`config.mk`:
```
export PLATFORM = asap7
export DESIGN_NAME = fetch_stage
export DESIGN_NICKNAME = d
export VERILOG_FILES = /design/src/rtl/fetch_pkg.sv /design/src/rtl/fetch_stage_sva.sv /design/src/rtl/fetch_stage.sv
export SDC_FILE = /design/constraint.sdc
export NUM_CORES = 1
export LEC_CHECK = 0
export BUFFER_PORTS_ARGS = -buffer_cell BUFx2_ASAP7_75t_R
export CORE_UTILIZATION = 48
export CORNER = WC
export DETAILED_ROUTE_END_ITERATION = 8
export PLACE_DENSITY = 0.82
export SLEW_MARGIN = 20
export SYNTH_ARGS = -nofsm -noshare
export SYNTH_HDL_FRONTEND = slang
export SYNTH_SLANG_ARGS = --single-unit
```
`constraint.sdc`:
```
# times in ps, capacitances in fF
create_clock -name clk -period 400 [get_ports clk]
set_input_delay 20 -clock clk [delete_from_list [all_inputs] [get_ports clk]]
set_output_delay 20 -clock clk [all_outputs]
set_load 2 [all_outputs]
```
`src/rtl/fetch_pkg.sv`:
```
// Shared types and constants for the instruction fetch stage.
package fetch_pkg;

  typedef enum logic [2:0] {
    IDLE  = 3'd0,
    REQ   = 3'd1,
    WAIT  = 3'd2,
    VALID = 3'd3,
    DROP  = 3'd4
  } fetch_state_t;

  localparam logic [31:0] NOP_INSTR = 32'h0000_0000;

  function automatic logic [31:0] word_align(input logic [31:0] addr);
    return {addr[31:2], 2'b00};
  endfunction

endpackage

```
`src/rtl/fetch_stage_sva.sv`:
```
// Protocol checker for fetch_stage: read data may only arrive while a request is outstanding.
module fetch_stage_sva
  import fetch_pkg::*;
(
  input logic         clk,
  input logic         rst_n,
  input fetch_state_t state_i,
  input logic         imem_rvalid_i
);

  // A response is legal only in WAIT or DROP.
  a_rvalid_expected : assert property (@(posedge clk) disable iff (!rst_n)
    imem_rvalid_i |-> (state_i == WAIT || state_i == DROP))
    else $error("fetch_stage: imem_rvalid outside WAIT/DROP");

endmodule

```
`src/rtl/fetch_stage.sv`:
```
// Instruction fetch stage: owns the PC, keeps one imem read in flight, hands words to decode.
module fetch_stage
  import fetch_pkg::*;
#(
  parameter logic [31:0] RESET_PC = 32'h0000_0000
) (
  input  logic        clk,
  input  logic        rst_n,
  input  logic [31:0] next_pc,
  input  logic        flush,
  input  logic [31:0] flush_pc,
  output logic        imem_req,
  output logic [31:0] imem_addr,
  input  logic        imem_gnt,
  input  logic        imem_rvalid,
  input  logic [31:0] imem_rdata,
  output logic        id_valid,
  input  logic        id_ready,
  output logic [31:0] pc_o,
  output logic [31:0] instr_o
);

  fetch_state_t state_q, state_d;
  logic [31:0]  pc_q, pc_d;
  logic [31:0]  instr_q, instr_d;

  // Next-state logic; flush overrides every other event and may leave one response to drop.
  always_comb begin
    state_d = state_q;
    pc_d    = pc_q;
    instr_d = instr_q;
    if (flush) begin
      pc_d = word_align(flush_pc);
      case (state_q)
        IDLE:    state_d = REQ;
        REQ:     state_d = imem_gnt    ? DROP : REQ;
        WAIT:    state_d = imem_rvalid ? REQ  : DROP;
        VALID:   state_d = REQ;
        DROP:    state_d = imem_rvalid ? REQ  : DROP;
        default: state_d = IDLE;
      endcase
    end else begin
      case (state_q)
        IDLE: state_d = REQ;
        REQ: begin
          if (imem_gnt) state_d = WAIT;
          else          state_d = REQ;
        end
        WAIT: begin
          if (imem_rvalid) begin
            instr_d = imem_rdata;
            state_d = VALID;
          end else begin
            state_d = WAIT;
          end
        end
        VALID: begin
          if (id_ready) begin
            pc_d    = word_align(next_pc);
            state_d = REQ;
          end else begin
            state_d = VALID;
          end
        end
        DROP: begin
          if (imem_rvalid) state_d = REQ;
          else             state_d = DROP;
        end
        default: state_d = IDLE;
      endcase
    end
  end

  // State, PC and instruction registers.
  always_ff @(posedge clk or negedge rst_n) begin
    if (!rst_n) begin
      state_q <= IDLE;
      pc_q    <= word_align(RESET_PC);
      instr_q <= NOP_INSTR;
    end else begin
      state_q <= state_d;
      pc_q    <= pc_d;
      instr_q <= instr_d;
    end
  end

  assign imem_req  = (state_q == REQ);
  assign imem_addr = pc_q;
  assign id_valid  = (state_q == VALID);
  assign pc_o      = pc_q;
  assign instr_o   = instr_q;

  fetch_stage_sva u_sva (
    .clk           (clk),
    .rst_n         (rst_n),
    .state_i       (state_q),
    .imem_rvalid_i (imem_rvalid)
  );

endmodule

```
* Yosys cells after proc, flatten, opt, wreduce, memory -nomap -nowiden
Index checks and enable logic that the tools add are counted.
** Word-level totals
- Register bits :: 67
- Input bits :: 102
- Output and inout port bits :: 98
- Logic and storage cells :: 26
** Operators by class
- Eq/ne operators :: 4
- Multiplexer cells :: 11
- Bitwise logic cells :: 1
- Reduce and logical (&&, ||, !) cells :: 7
** Operators by type and width (count)
- 2-to-1 mux 32 bit :: 3
- one-hot mux 3 bit (5 select lines) :: 1
- 2-to-1 mux 3 bit :: 3
- one-hot mux 3 bit (3 select lines) :: 1
- == test 3 x 2 -> 1 bit (second input constant) :: 2
- 2-to-1 mux 2 bit :: 2
- nonzero test 2 bit :: 2
- OR reduction 2 bit :: 2
- == test 3 x 1 -> 1 bit (second input constant) :: 1
- == test 3 bit (second input constant) :: 1
- logical NOT 3 bit :: 1
- AND reduction 3 bit :: 1
- AND reduction 2 bit :: 1
- 2-to-1 mux 1 bit :: 1
- NOT 1 bit :: 1

* Logic depth before layout (Yosys ltp)
Gate-level depths: netlist of run 1.
- Word-level depth :: 4
- Depth in mapped cells :: 6
- Depth with buffers taken out :: 4

* Worst setup path before layout of run 1
OpenSTA, ideal clock, no wires.
- Path type :: reg2reg
- Start :: reg state_q[0]
- End :: reg instr_q[0] (netlist: instr_o[0])
- Library setup time :: 34.0 ps
- Data arrival time :: 332.9 ps
- Data required time :: 366.0 ps
- Setup slack :: 33.1 ps
- Stages on the path, launching flop included :: 7
- Buffers on the path :: 2
- Period minus slack after synthesis :: 366.9 ps
- Cell sequence :: DFFASRHQNx1 INVx2 OR5x1 BUFx6f BUFx12f NAND2x1 OA21x2
** On the way
- Cells in the longest elaborated chain, start to end :: 2
** RTL lines
- from (decl) :: RTL line fetch_stage.sv:23 : fetch_state_t state_q, state_d;
- from (signal assigned) :: RTL line fetch_stage.sv:81 : state_q <= state_d;
- == test 3 x 2 -> 1 bit :: RTL line fetch_stage.sv:43 : case (state_q)
- AND reduction 3 bit (no line)
- to (signal assigned) :: RTL line fetch_stage.sv:83 : instr_q <= instr_d;
- to (decl) :: RTL line fetch_stage.sv:25 : logic [31:0] instr_q, instr_d;
Every way passes these cells.
A chain may end at the register's enable or synchronous reset.

* Worst setup path in the final report of run 1
- Start :: reg state_q[0]
- End :: reg instr_q[16] (netlist: instr_o[16])
Same word-level chain as after synthesis.

==> metrics.txt, run 1 <==
outcome=completed; Worst R2R Setup Slack=18 ps; R2R depth=5; DR DRC count=0; cell with the most instances after synthesis=INVx1; min-delay src=imem_gnt; Filler cells=467; Sw Share=0.350; hold_buf cts=107; Pins Over Slew Limit=0; wire length on M2=437 um; share of layout cells above drive strength 1=0.597; Critical R2R Launch=state_q[0]$_DFF_PN0_; post-synth top area share=0.482; r2r endpoint=instr_o[16]$_DFFE_PN0P_; Final WS setup=17.6 ps; Post-Synthesis Cells=391; Worst Setup Slack post-DPL=32.1 ps; all-layer global routing usage=0.110; final wirelength=1460 um; CP arrival=450 ps; Final period util=0.956; switching power=0.000233 W; LEAKAGE=805 nW; max-cap violations=0; Tmin final=382 ps; Via Count=4856; critical-path maximum fanout=31; Core Area=102 um2; final non-filler cell total=834; Clock Path Buffers=2; Worst-Margin Slew=180 ps; final instance area=78.2 um2; placed inst area=66.5 um2; Crit. End Element=flip-flop; die width=12.3 um; PwrDens=8540 nW/um2; post-CTS setup repair buffer count=0; synth unique cells=20; clk slew on worst S/H paths=48 ps; clk_skew=7.95 ps; Area contributors post-synth=DFFASRHQNx1 48%, OA21x2 12%, AO21x1 11%; via density per instance=5.82; Initial Util=0.498; post-route ant nets=0; CTS HTree Levels=3; Syn Area/Cell=0.131 um2; ys flop type=DFFASRHQNx1; Comb pwr share=0.472; final hold violation count=0; largest net degree at the start of global routing=42; DRT Pass-1 Iters=4; wire per inst=1.75 um; routed length on M4=221 um; placed instance count=679; unrepaired setup endpoints after global routing=false; IR drop worst, VDD=5.22 mV; critical path's largest stage delay=103 ps; Final nets=857; Synth warnings=1; Die Y=12.3 um; worst hold path type=in2reg; post-synthesis sequential area ratio=0.482; post-synth top area cell=DFFASRHQNx1; crit-path leading delay family=simple AND/OR/NAND/NOR gates; Crit-path slowest cell=DFFASRHQNx1; first-pass GRT wire length=2170 um; Worst EP required=468 ps; # IOs=200; CTS Buf Count=9; Rel. slew slack=0.439; area growth from synthesis to layout=53.1%; critical path class=reg2reg; Row Count=37; Clk Latency, worst-skew pair=93 ps; Mapped Area=51.1 um2; top cells by count, synth=66 x INVx1, 65 x DFFASRHQNx1, 63 x AO21x1; Die Area=152 um2; fmax=2610 MHz; DR WL M3=699 um; critical-path cell list=INVx2, OR5x1, BUFx5, NAND2x1, OA21x2; DP HPWL=932 um; Multi-input gate area=18.6 um2; Final setup viols=0; Clk pwr share=0.146; # port buffers=191; GP Congestion=0.547; Fin Setup TNS=0 ps; Overall Power=0.000667 W; CP bufs+invs=2; 1st-iter DRT viols=143; clk root buf=BUFx2; # clock sinks=65; Post-synth ARST share=1.00; Reg power frac=0.381; TritonCTS clock tree=done; Antenna diodes=0; GRT overflow=0; CP startpoint kind=flip-flop; Int Power=0.000433 W; hold depth=5; hold path endpoint=state_q[1]$_DFF_PN0_; vias in the first global route=4718; Reg area=24.6 um2; FF+latch count, synth=65
## placed cells by master (no fill, tap or decap)
cell type    synthesis  routed
BUFx2               49     346
INVx1               66      66
DFFASRHQNx1         65      65
TIEHIx1              1      65
AO21x1              63      63
OA21x2              62      62
NAND2x1             33      33
AND2x2              31      31
BUFx3                4       5
AND3x1               4       4
TIELOx1              1       4
BUFx6f               1       3
OAI21x1              2       2
BUFx10               0       2
INVx2                1       1
OR3x1                1       1
AO33x2               1       1
OR5x1                1       1
AND4x1               1       1
NOR2x1               1       1
INVx3                0       1
BUFx8                0       1
BUFx5                0       1
## logic make-up after synthesis
kind of cell | Yosys count | share of synthesized area
AOI/OAI and AO/OA | 128 | 0.239
buffers and inverters | 124 | 0.153
DFF | 65 | 0.482
other | 2 | 0.00171
and+or+nand+nor | 72 | 0.124
## routing by layer
metal | vias to the layer above | track usage | share of wire
M1 | 1850 | - | -
M2 | 2449 | 0.219 | 0.30
M3 | 447 | 0.222 | 0.48
M4 | 110 | 0.0518 | 0.15
M5 | 0 | 0.0506 | 0.068
M6 | 0 | 0 | 0
M7 | - | 0 | 0
## how the worst max path moves through the flow
stage	from	end	cells after the start
floorplan	state_q[0]$_DFF_PN0_	instr_o[0]$_DFFE_PN0P_	6
global placement	state_q[0]$_DFF_PN0_	instr_o[20]$_DFFE_PN0P_	5
detailed placement	state_q[0]$_DFF_PN0_	instr_o[20]$_DFFE_PN0P_	5
CTS	state_q[0]$_DFF_PN0_	instr_o[20]$_DFFE_PN0P_	5
global route	state_q[0]$_DFF_PN0_	instr_o[16]$_DFFE_PN0P_	5
finish	state_q[0]$_DFF_PN0_	instr_o[16]$_DFFE_PN0P_	5
## worst min-delay path: cells and delay by family
| kind | cells | cell delay (ps) |
|---|---|---|
| AOI/OAI and AO/OA | 1 | 17 |
| buffers and inverters | 2 | 51 |
| and+or+nand+nor | 2 | 48 |
## registers in the layout, indices dropped and copies added (netlist names)
name	flops
instr_o	32
state_q	3
imem_addr	30
## layout make-up
cell class,instances,area share
Tap cell,74,0.0276
Sequential cell,65,0.315
Clock inverter,1,0.000932
Inverter,67,0.0377
Multi-Input combinational cell,200,0.237
Timing Repair Buffer,343,0.324
Clock buffer,15,0.0186
Tie cell,69,0.0386
## through the flow
step | util | hold WS (ps)
after detailed placement | 0.648 | 60.5
final | 0.763 | 11.3
after global routing | 0.763 | 3.15
after CTS | 0.740 | 1.14
after global placement | 0.648 | 60.4
after floorplan | - | -8.25
## power by group through the flow
stage	Sequential, W	Combinational [W]	Clock [W]
final	0.000254	0.000315	0.0000978
after floorplan	0.000255	0.000197	0
after global routing	0.000257	0.000330	0.000105
after detailed placement	0.000257	0.000287	0
after CTS	0.000252	0.000305	0.0000983
after global placement	0.000255	0.000283	0
Note: power is estimated with default switching activity, not from simulation.
==> inputs of run 2 (changes only) <==
--- a/config.mk
+++ b/config.mk
@@ -5,11 +5,12 @@
 export SDC_FILE = /design/constraint.sdc
 export NUM_CORES = 1
 export LEC_CHECK = 0
-export BUFFER_PORTS_ARGS = -buffer_cell BUFx2_ASAP7_75t_R
+export BUFFER_PORTS_ARGS = -buffer_cell BUFx4_ASAP7_75t_R
 export CORE_UTILIZATION = 48
 export CORNER = WC
 export DETAILED_ROUTE_END_ITERATION = 8
 export PLACE_DENSITY = 0.82
+export RECOVER_POWER = 25
 export SLEW_MARGIN = 20
 export SYNTH_ARGS = -nofsm -noshare
 export SYNTH_HDL_FRONTEND = slang
==> run 2 against run 1 <==
Effect of this change:
- the flow now finishes with violations (max-slew violations)
- wire length down 8.8%
- register-to-register slack worse by 3 ps
- die area unchanged
- largest cell class unchanged
- flip-flop and latch count unchanged
- final area up 3.0%
- clock skew down 0.47 ps
- clock power down 5.0%
- via count down 6.7%
- count of clock-buffer cells in the layout unchanged
- non-clock buffer count down 41
- first-iteration DRC count down 32%
- sequential power about the same
==> metrics.txt, run 2 (synthesis results as in run 1) <==
post-CTS setup repair buffer count=0 (unchanged); TritonCTS clock tree=done; Worst EP required=466 ps (-2 ps); CP startpoint kind=flip-flop; # port buffers=191 (unchanged); Int Power=0.000472 W (+8.9%); CP bufs+invs=2 (unchanged); # clock sinks=65 (unchanged); unrepaired setup endpoints after global routing=false; die width=12.3 um (unchanged); fmax=2600 MHz (-0.70%); Reg power frac=0.362 (-0.019); LEAKAGE=905 nW (+13%); clk root buf=BUFx2; number of cells on the critical path=5 (unchanged); Final WS setup=14.8 ps (-2.71 ps); critical-path cell list=INVx2, OR5x1, BUFx3, NAND2x1, OA21x2; PwrDens=8680 nW/um2 (+1.7%); Comb pwr share=0.505 (+0.033); Crit. End Element=flip-flop; Clk Latency, worst-skew pair=93 ps (about the same); clk_skew=7.49 ps (-0.466 ps); DRT Pass-1 Iters=2 (-2); final instance area=80.5 um2 (+3.0%); largest net degree at the start of global routing=66 (+57%); Antenna diodes=0 (unchanged); critical path's largest stage delay=102 ps (about the same); Via Count=4533 (-6.7%); violated checks=max-slew violations; Rel. slew slack=-0.405 (-0.844); CP arrival=451 ps (about the same); Worst-Margin Slew=449 ps (+270 ps); Sw Share=0.324 (-0.0261); Tmin final=385 ps (+2.71 ps); Filler cells=461 (-1.3%); Worst Setup Slack post-DPL=26.4 ps (-5.65 ps); hold_buf cts=73 (-32%); switching power=0.000226 W (-3.1%); vias in the first global route=4392 (-6.9%); Die Area=152 um2 (unchanged); Initial Util=0.498 (unchanged); GP Congestion=0.550 (+0.59%); Clk pwr share=0.133 (-0.013); Crit-path slowest cell=DFFASRHQNx1; CTS Buf Count=9 (unchanged); area growth from synthesis to layout=57.6%; via density per instance=5.72 (-1.8%); GRT overflow=0 (unchanged); CTS HTree Levels=3 (unchanged); outcome=finished with violations; DR DRC count=0 (unchanged); final wirelength=1330 um (-8.8%); DR WL M3=615 um (-12%); wire per inst=1.68 um (-4.1%); most frequent cells in the layout=191 x BUFx4, 120 x BUFx2, 66 x INVx1, 65 x DFFASRHQNx1, 65 x TIEHIx1; 1st-iter DRT viols=97 (-32%); Fin Hold WS=9.38 ps (-1.96 ps); final hold violation count=0 (unchanged); max-cap violations=0 (unchanged); first-pass GRT wire length=2090 um (-3.5%); Final setup viols=0 (unchanged); post-route ant nets=0 (unchanged); Clock Path Buffers=2 (unchanged); worst hold path type=in2reg; Fin Setup TNS=0 ps (unchanged); placed inst area=71.9 um2 (+8.1%); most common cell after layout, fill and taps aside=BUFx4; Die Y=12.3 um (unchanged); share of layout cells above drive strength 1=0.574 (-0.0230); Pins Over Slew Limit=66 (+66); routed length on M4=207 um (-6.3%); DP HPWL=990 um (+6.2%); R2R depth=5 (unchanged); critical path class=reg2reg; IR drop worst, VDD=5.35 mV (+2.5%); # IOs=200 (unchanged); Final nets=816 (-4.8%); critical-path maximum fanout=28 (-9.7%); crit-path leading delay family=simple AND/OR/NAND/NOR gates; Core Area=102 um2 (unchanged); Row Count=37 (unchanged); max reg flops=32 (unchanged); clk slew on worst S/H paths=48 ps (about the same); Final period util=0.963 (+0.00678); all-layer global routing usage=0.108 (-0.00216); wire length on M2=412 um (-5.7%); hold depth=4 (-1)
-- run 2: changes by cell type in the layout (fill, tap and decap cells not counted), sizes merged --
cell,change
BUF,-41
-- run 2: per-stage QoR --
stage	cells	power (W)	utilization
final	793	0.000699	0.786
after global routing	793	0.000725	0.786
after CTS	767	0.000697	0.768
after detailed placement	678	0.000593	0.701
after global placement	678	0.000586	0.701
after floorplan	458	0.000452	-
-- run 2: cell type report --
class,count,area (um2),area share
multi-input cells,200,18.6,0.230
clock buffers,15,1.36,0.0168
repair buffers,302,27.8,0.345
clock inverters,1,0.0875,0.00109
inverters,67,2.95,0.0366
well taps,74,2.16,0.0268
flip-flops and latches,65,24.6,0.306
tie cells,69,3.02,0.0375
-- run 2: worst reg2reg max path: cells and delay by family (launching register included) --
kind	cells	stage delay (ps)
flops	1	102
compound gates	1	37
buf+inv	2	101
simple gates	2	118
-- run 2: final timing paths --
check / slack [ps] / end / from
max: 15 / instr_o[25]$_DFFE_PN0P_ / state_q[0]$_DFF_PN0_
min: 9 / imem_addr[15]$_DFFE_PN0P_ / next_pc[15]
max reg2reg: 15 / instr_o[25]$_DFFE_PN0P_ / state_q[0]$_DFF_PN0_
min reg2reg: 101 / instr_o[30]$_DFFE_PN0P_ / instr_o[30]$_DFFE_PN0P_
max in group asynchronous: 176 / imem_addr[14]$_DFFE_PN0P_ / rst_n
min in group asynchronous: 109 / instr_o[17]$_DFFE_PN0P_ / rst_n
-- run 2: layer usage --
metal | vias up | GRT usage | share of wire
M6 | 0 | 0 | 0
M1 | 1768 | - | -
M7 | - | 0 | 0
M4 | 101 | 0.0555 | 0.16
M5 | 0 | 0.0547 | 0.072
M2 | 2283 | 0.214 | 0.31
M3 | 381 | 0.211 | 0.46
-- run 2: power groups by stage --
stage / logic, W / clock network (W) / registers (W)
finish: 0.000353 / 0.0000929 / 0.000253
global route: 0.000369 / 0.0000997 / 0.000256
CTS: 0.000350 / 0.0000944 / 0.000252
detailed placement: 0.000337 / 0 / 0.000257
global placement: 0.000330 / 0 / 0.000255
floorplan: 0.000197 / 0 / 0.000255
==> inputs of run 3 (changes only) <==
--- a/config.mk
+++ b/config.mk
@@ -5,8 +5,9 @@
 export SDC_FILE = /design/constraint.sdc
 export NUM_CORES = 1
 export LEC_CHECK = 0
+export ABC_AREA = 1
 export BUFFER_PORTS_ARGS = -buffer_cell BUFx4_ASAP7_75t_R
-export CORE_UTILIZATION = 48
+export CORE_UTILIZATION = 50
 export CORNER = WC
 export DETAILED_ROUTE_END_ITERATION = 8
 export PLACE_DENSITY = 0.82
==> run 3 against run 2 <==
Effect of this change:
- the flow now finishes without violations
- critical endpoint is now instr_o[29]$_DFFE_PN0P_
- highest routed layer unchanged
- wire length is 4.4% higher
- first-iteration DRC count shrank 38%
- final cell count is 10% higher
==> metrics.txt, run 3 <==
outcome=completed; all-layer global routing usage=0.102 (-0.00588); Tmin final=383 ps (-2.24 ps); final non-filler cell total=872 (+10%); Final period util=0.957 (-0.00559); fmax=2610 MHz (+0.58%); post-CTS setup repair buffer count=0 (unchanged); clk_skew=5.16 ps (-2.33 ps); vias in the first global route=4923 (+12%); Worst-Margin Slew=209 ps (-240 ps); post-synthesis sequential area ratio=0.395 (-0.0872); 1st-iter DRT viols=60 (-38%); Comb pwr share=0.525 (+0.020); Mapped Area=62.4 um2 (+22%); top cells by count, synth=98 x INVx1, 96 x OAI21x1, 65 x DFFASRHQNx1; Area contributors post-synth=DFFASRHQNx1 40%, OAI21x1 18%, NAND2x2 14%; Syn Area/Cell=0.135 um2 (+3.1%); Crit-path slowest cell=DFFASRHQNx1; FF+latch count, synth=65 (unchanged); largest net degree at the start of global routing=66 (unchanged); # port buffers=191 (unchanged); placed inst area=82.6 um2 (+15%); critical path's largest stage delay=123 ps (+21 ps); Clock Path Buffers=2 (unchanged); area growth from synthesis to layout=47.4%; final instance area=91.9 um2 (+14%); Rel. slew slack=0.347 (+0.752); DRT Pass-1 Iters=4 (+2); DP HPWL=1010 um (+1.5%); post-route ant nets=0 (unchanged); Sw Share=0.364 (+0.0406); Die Y=13.2 um (+6.9%); Crit. End Element=flip-flop; wire per inst=1.59 um (-5.0%); clk slew on worst S/H paths=30 ps (-18 ps); crit-path leading delay family=flip-flops; Fin Setup TNS=0 ps (unchanged); synth unique cells=22 (+10%); CP arrival=439 ps (-12 ps); Core Area=123 um2 (+20%); Antenna diodes=0 (unchanged); ys flop type=DFFASRHQNx1; Final setup viols=0 (unchanged); switching power=0.000239 W (+5.5%); Clk pwr share=0.154 (+0.021); worst hold path type=in2reg; wire length on M2=442 um (+7.3%); Row Count=41 (+11%); DR WL M3=680 um (+11%); GRT overflow=0 (unchanged); via density per instance=5.69 (-0.39%); LEAKAGE=1010 nW (+12%); PwrDens=7130 nW/um2 (-18%); CP startpoint kind=flip-flop; final hold violation count=0 (unchanged); Die Area=173 um2 (+14%); Post-synth ARST share=1.00 (unchanged); CTS HTree Levels=3 (unchanged); Worst EP required=456 ps (-10 ps); DR DRC count=0 (unchanged); post-synth top area share=0.395 (-0.0872); CP bufs+invs=3 (+1); critical path class=reg2reg; GP Congestion=0.536 (-2.7%); Synth warnings=1 (unchanged); Reg power frac=0.322 (-0.040); critical-path cell list=INVx2, NAND2x2, NOR2x2, INVx2, BUFx8, OAI21x1, OAI21x1; max-cap violations=0 (unchanged); placed instance count=753 (+11%); Initial Util=0.506 (+0.00796); # clock sinks=65 (unchanged); most frequent cells in the layout=200 x BUFx4, 108 x BUFx2, 96 x INVx1, 96 x OAI21x1; share of layout cells above drive strength 1=0.530 (-0.0440); TritonCTS clock tree=done; Via Count=4965 (+9.5%); CTS Buf Count=9 (unchanged); Clk Latency, worst-skew pair=88 ps (-5 ps); critical-path maximum fanout=32 (+14%); unrepaired setup endpoints after global routing=false; die width=13.2 um (+6.9%); routed length on M4=177 um (-14%); cell with the most instances after synthesis=INVx1; IR drop worst, VDD=6.76 mV (+26%); max reg flops=32 (unchanged); clk root buf=BUFx4; Pins Over Slew Limit=0 (-100%); Final nets=890 (+9.1%); final wirelength=1390 um (+4.4%); post-synth top area cell=DFFASRHQNx1; most common cell after layout, fill and taps aside=BUFx4; # IOs=200 (unchanged); Int Power=0.000416 W (-12%); first-pass GRT wire length=2330 um (+11%); Post-Synthesis Cells=463 (+18%)
[run 3: what timing repair did]
action	4_1_cts	5_1_grt
gates resized for setup	0	3
hold buffers	101	3
endpoints found under the setup margin	0	18
endpoints found under the hold margin	130	35
[run 3: logic make-up after synthesis]
kind of cell           share of synthesized area
AO/OA/AOI/OAI                              0.234
buffers and inverters                      0.163
flip-flops                                 0.395
other                                    0.00140
AND/OR/NAND/NOR                            0.206
[run 3: worst paths after layout]
check | slack, ps | startpoint | to | cells past startpoint
max in group asynchronous | 136 | rst_n | state_q[0]$_DFF_PN0_ | 6
min in group asynchronous | 24 | rst_n | instr_o[29]$_DFFE_PN0P_ | 5
max | 17 | state_q[1]$_DFF_PN0_ | instr_o[29]$_DFFE_PN0P_ | 7
max reg2reg | 17 | state_q[1]$_DFF_PN0_ | instr_o[29]$_DFFE_PN0P_ | 7
min | 4 | id_ready | state_q[1]$_DFF_PN0_ | 4
min reg2reg | 95 | instr_o[0]$_DFFE_PN0P_ | instr_o[0]$_DFFE_PN0P_ | 3
[run 3: power groups by stage]
stage	Sequential [W]	Combinational (W)	Clock (W)
after floorplan	0.000213	0.000207	0
after global placement	0.000213	0.000324	0
after detailed placement	0.000214	0.000330	0
after CTS	0.000211	0.000344	0.000102
after global routing	0.000213	0.000362	0.000108
final	0.000211	0.000344	0.000101
[run 3: tightest hold or removal path, stage by stage]
cell,delay (ps)
BUFx4,29
AO21x1,29
AOI21x1,13
BUFx2,26
[run 3: per-stage QoR]
step	hold slack, ps	setup slack, ps	power (W)	utilization
final	4.36	17.1	0.000655	0.747
after CTS	2.01	12.3	0.000656	0.743
after floorplan	-8.25	34.0	0.000420	-
after detailed placement	57.1	15.1	0.000544	0.671
after global placement	56.1	23.2	0.000538	0.671
after global routing	0.703	5.67	0.000682	0.747
[run 3: routing by layer]
metal / share of wire / vias up / GRT usage
M7: 0 / - / 0
M2: 0.32 / 2540 / 0.207
M4: 0.13 / 116 / 0.0563
M6: 0 / 0 / 0
M3: 0.49 / 366 / 0.199
M5: 0.064 / 0 / 0.0417
M1: - / 1943 / -
[run 3: area by class of cell]
type	count	area (um2)
clock buffers	13	1.52
inverters	101	4.52
repair buffers	307	28.4
fillers	575	31.2
flip-flops and latches	65	24.6
multi-input cells	235	27.5
tie cells	69	3.02
well taps	82	2.39
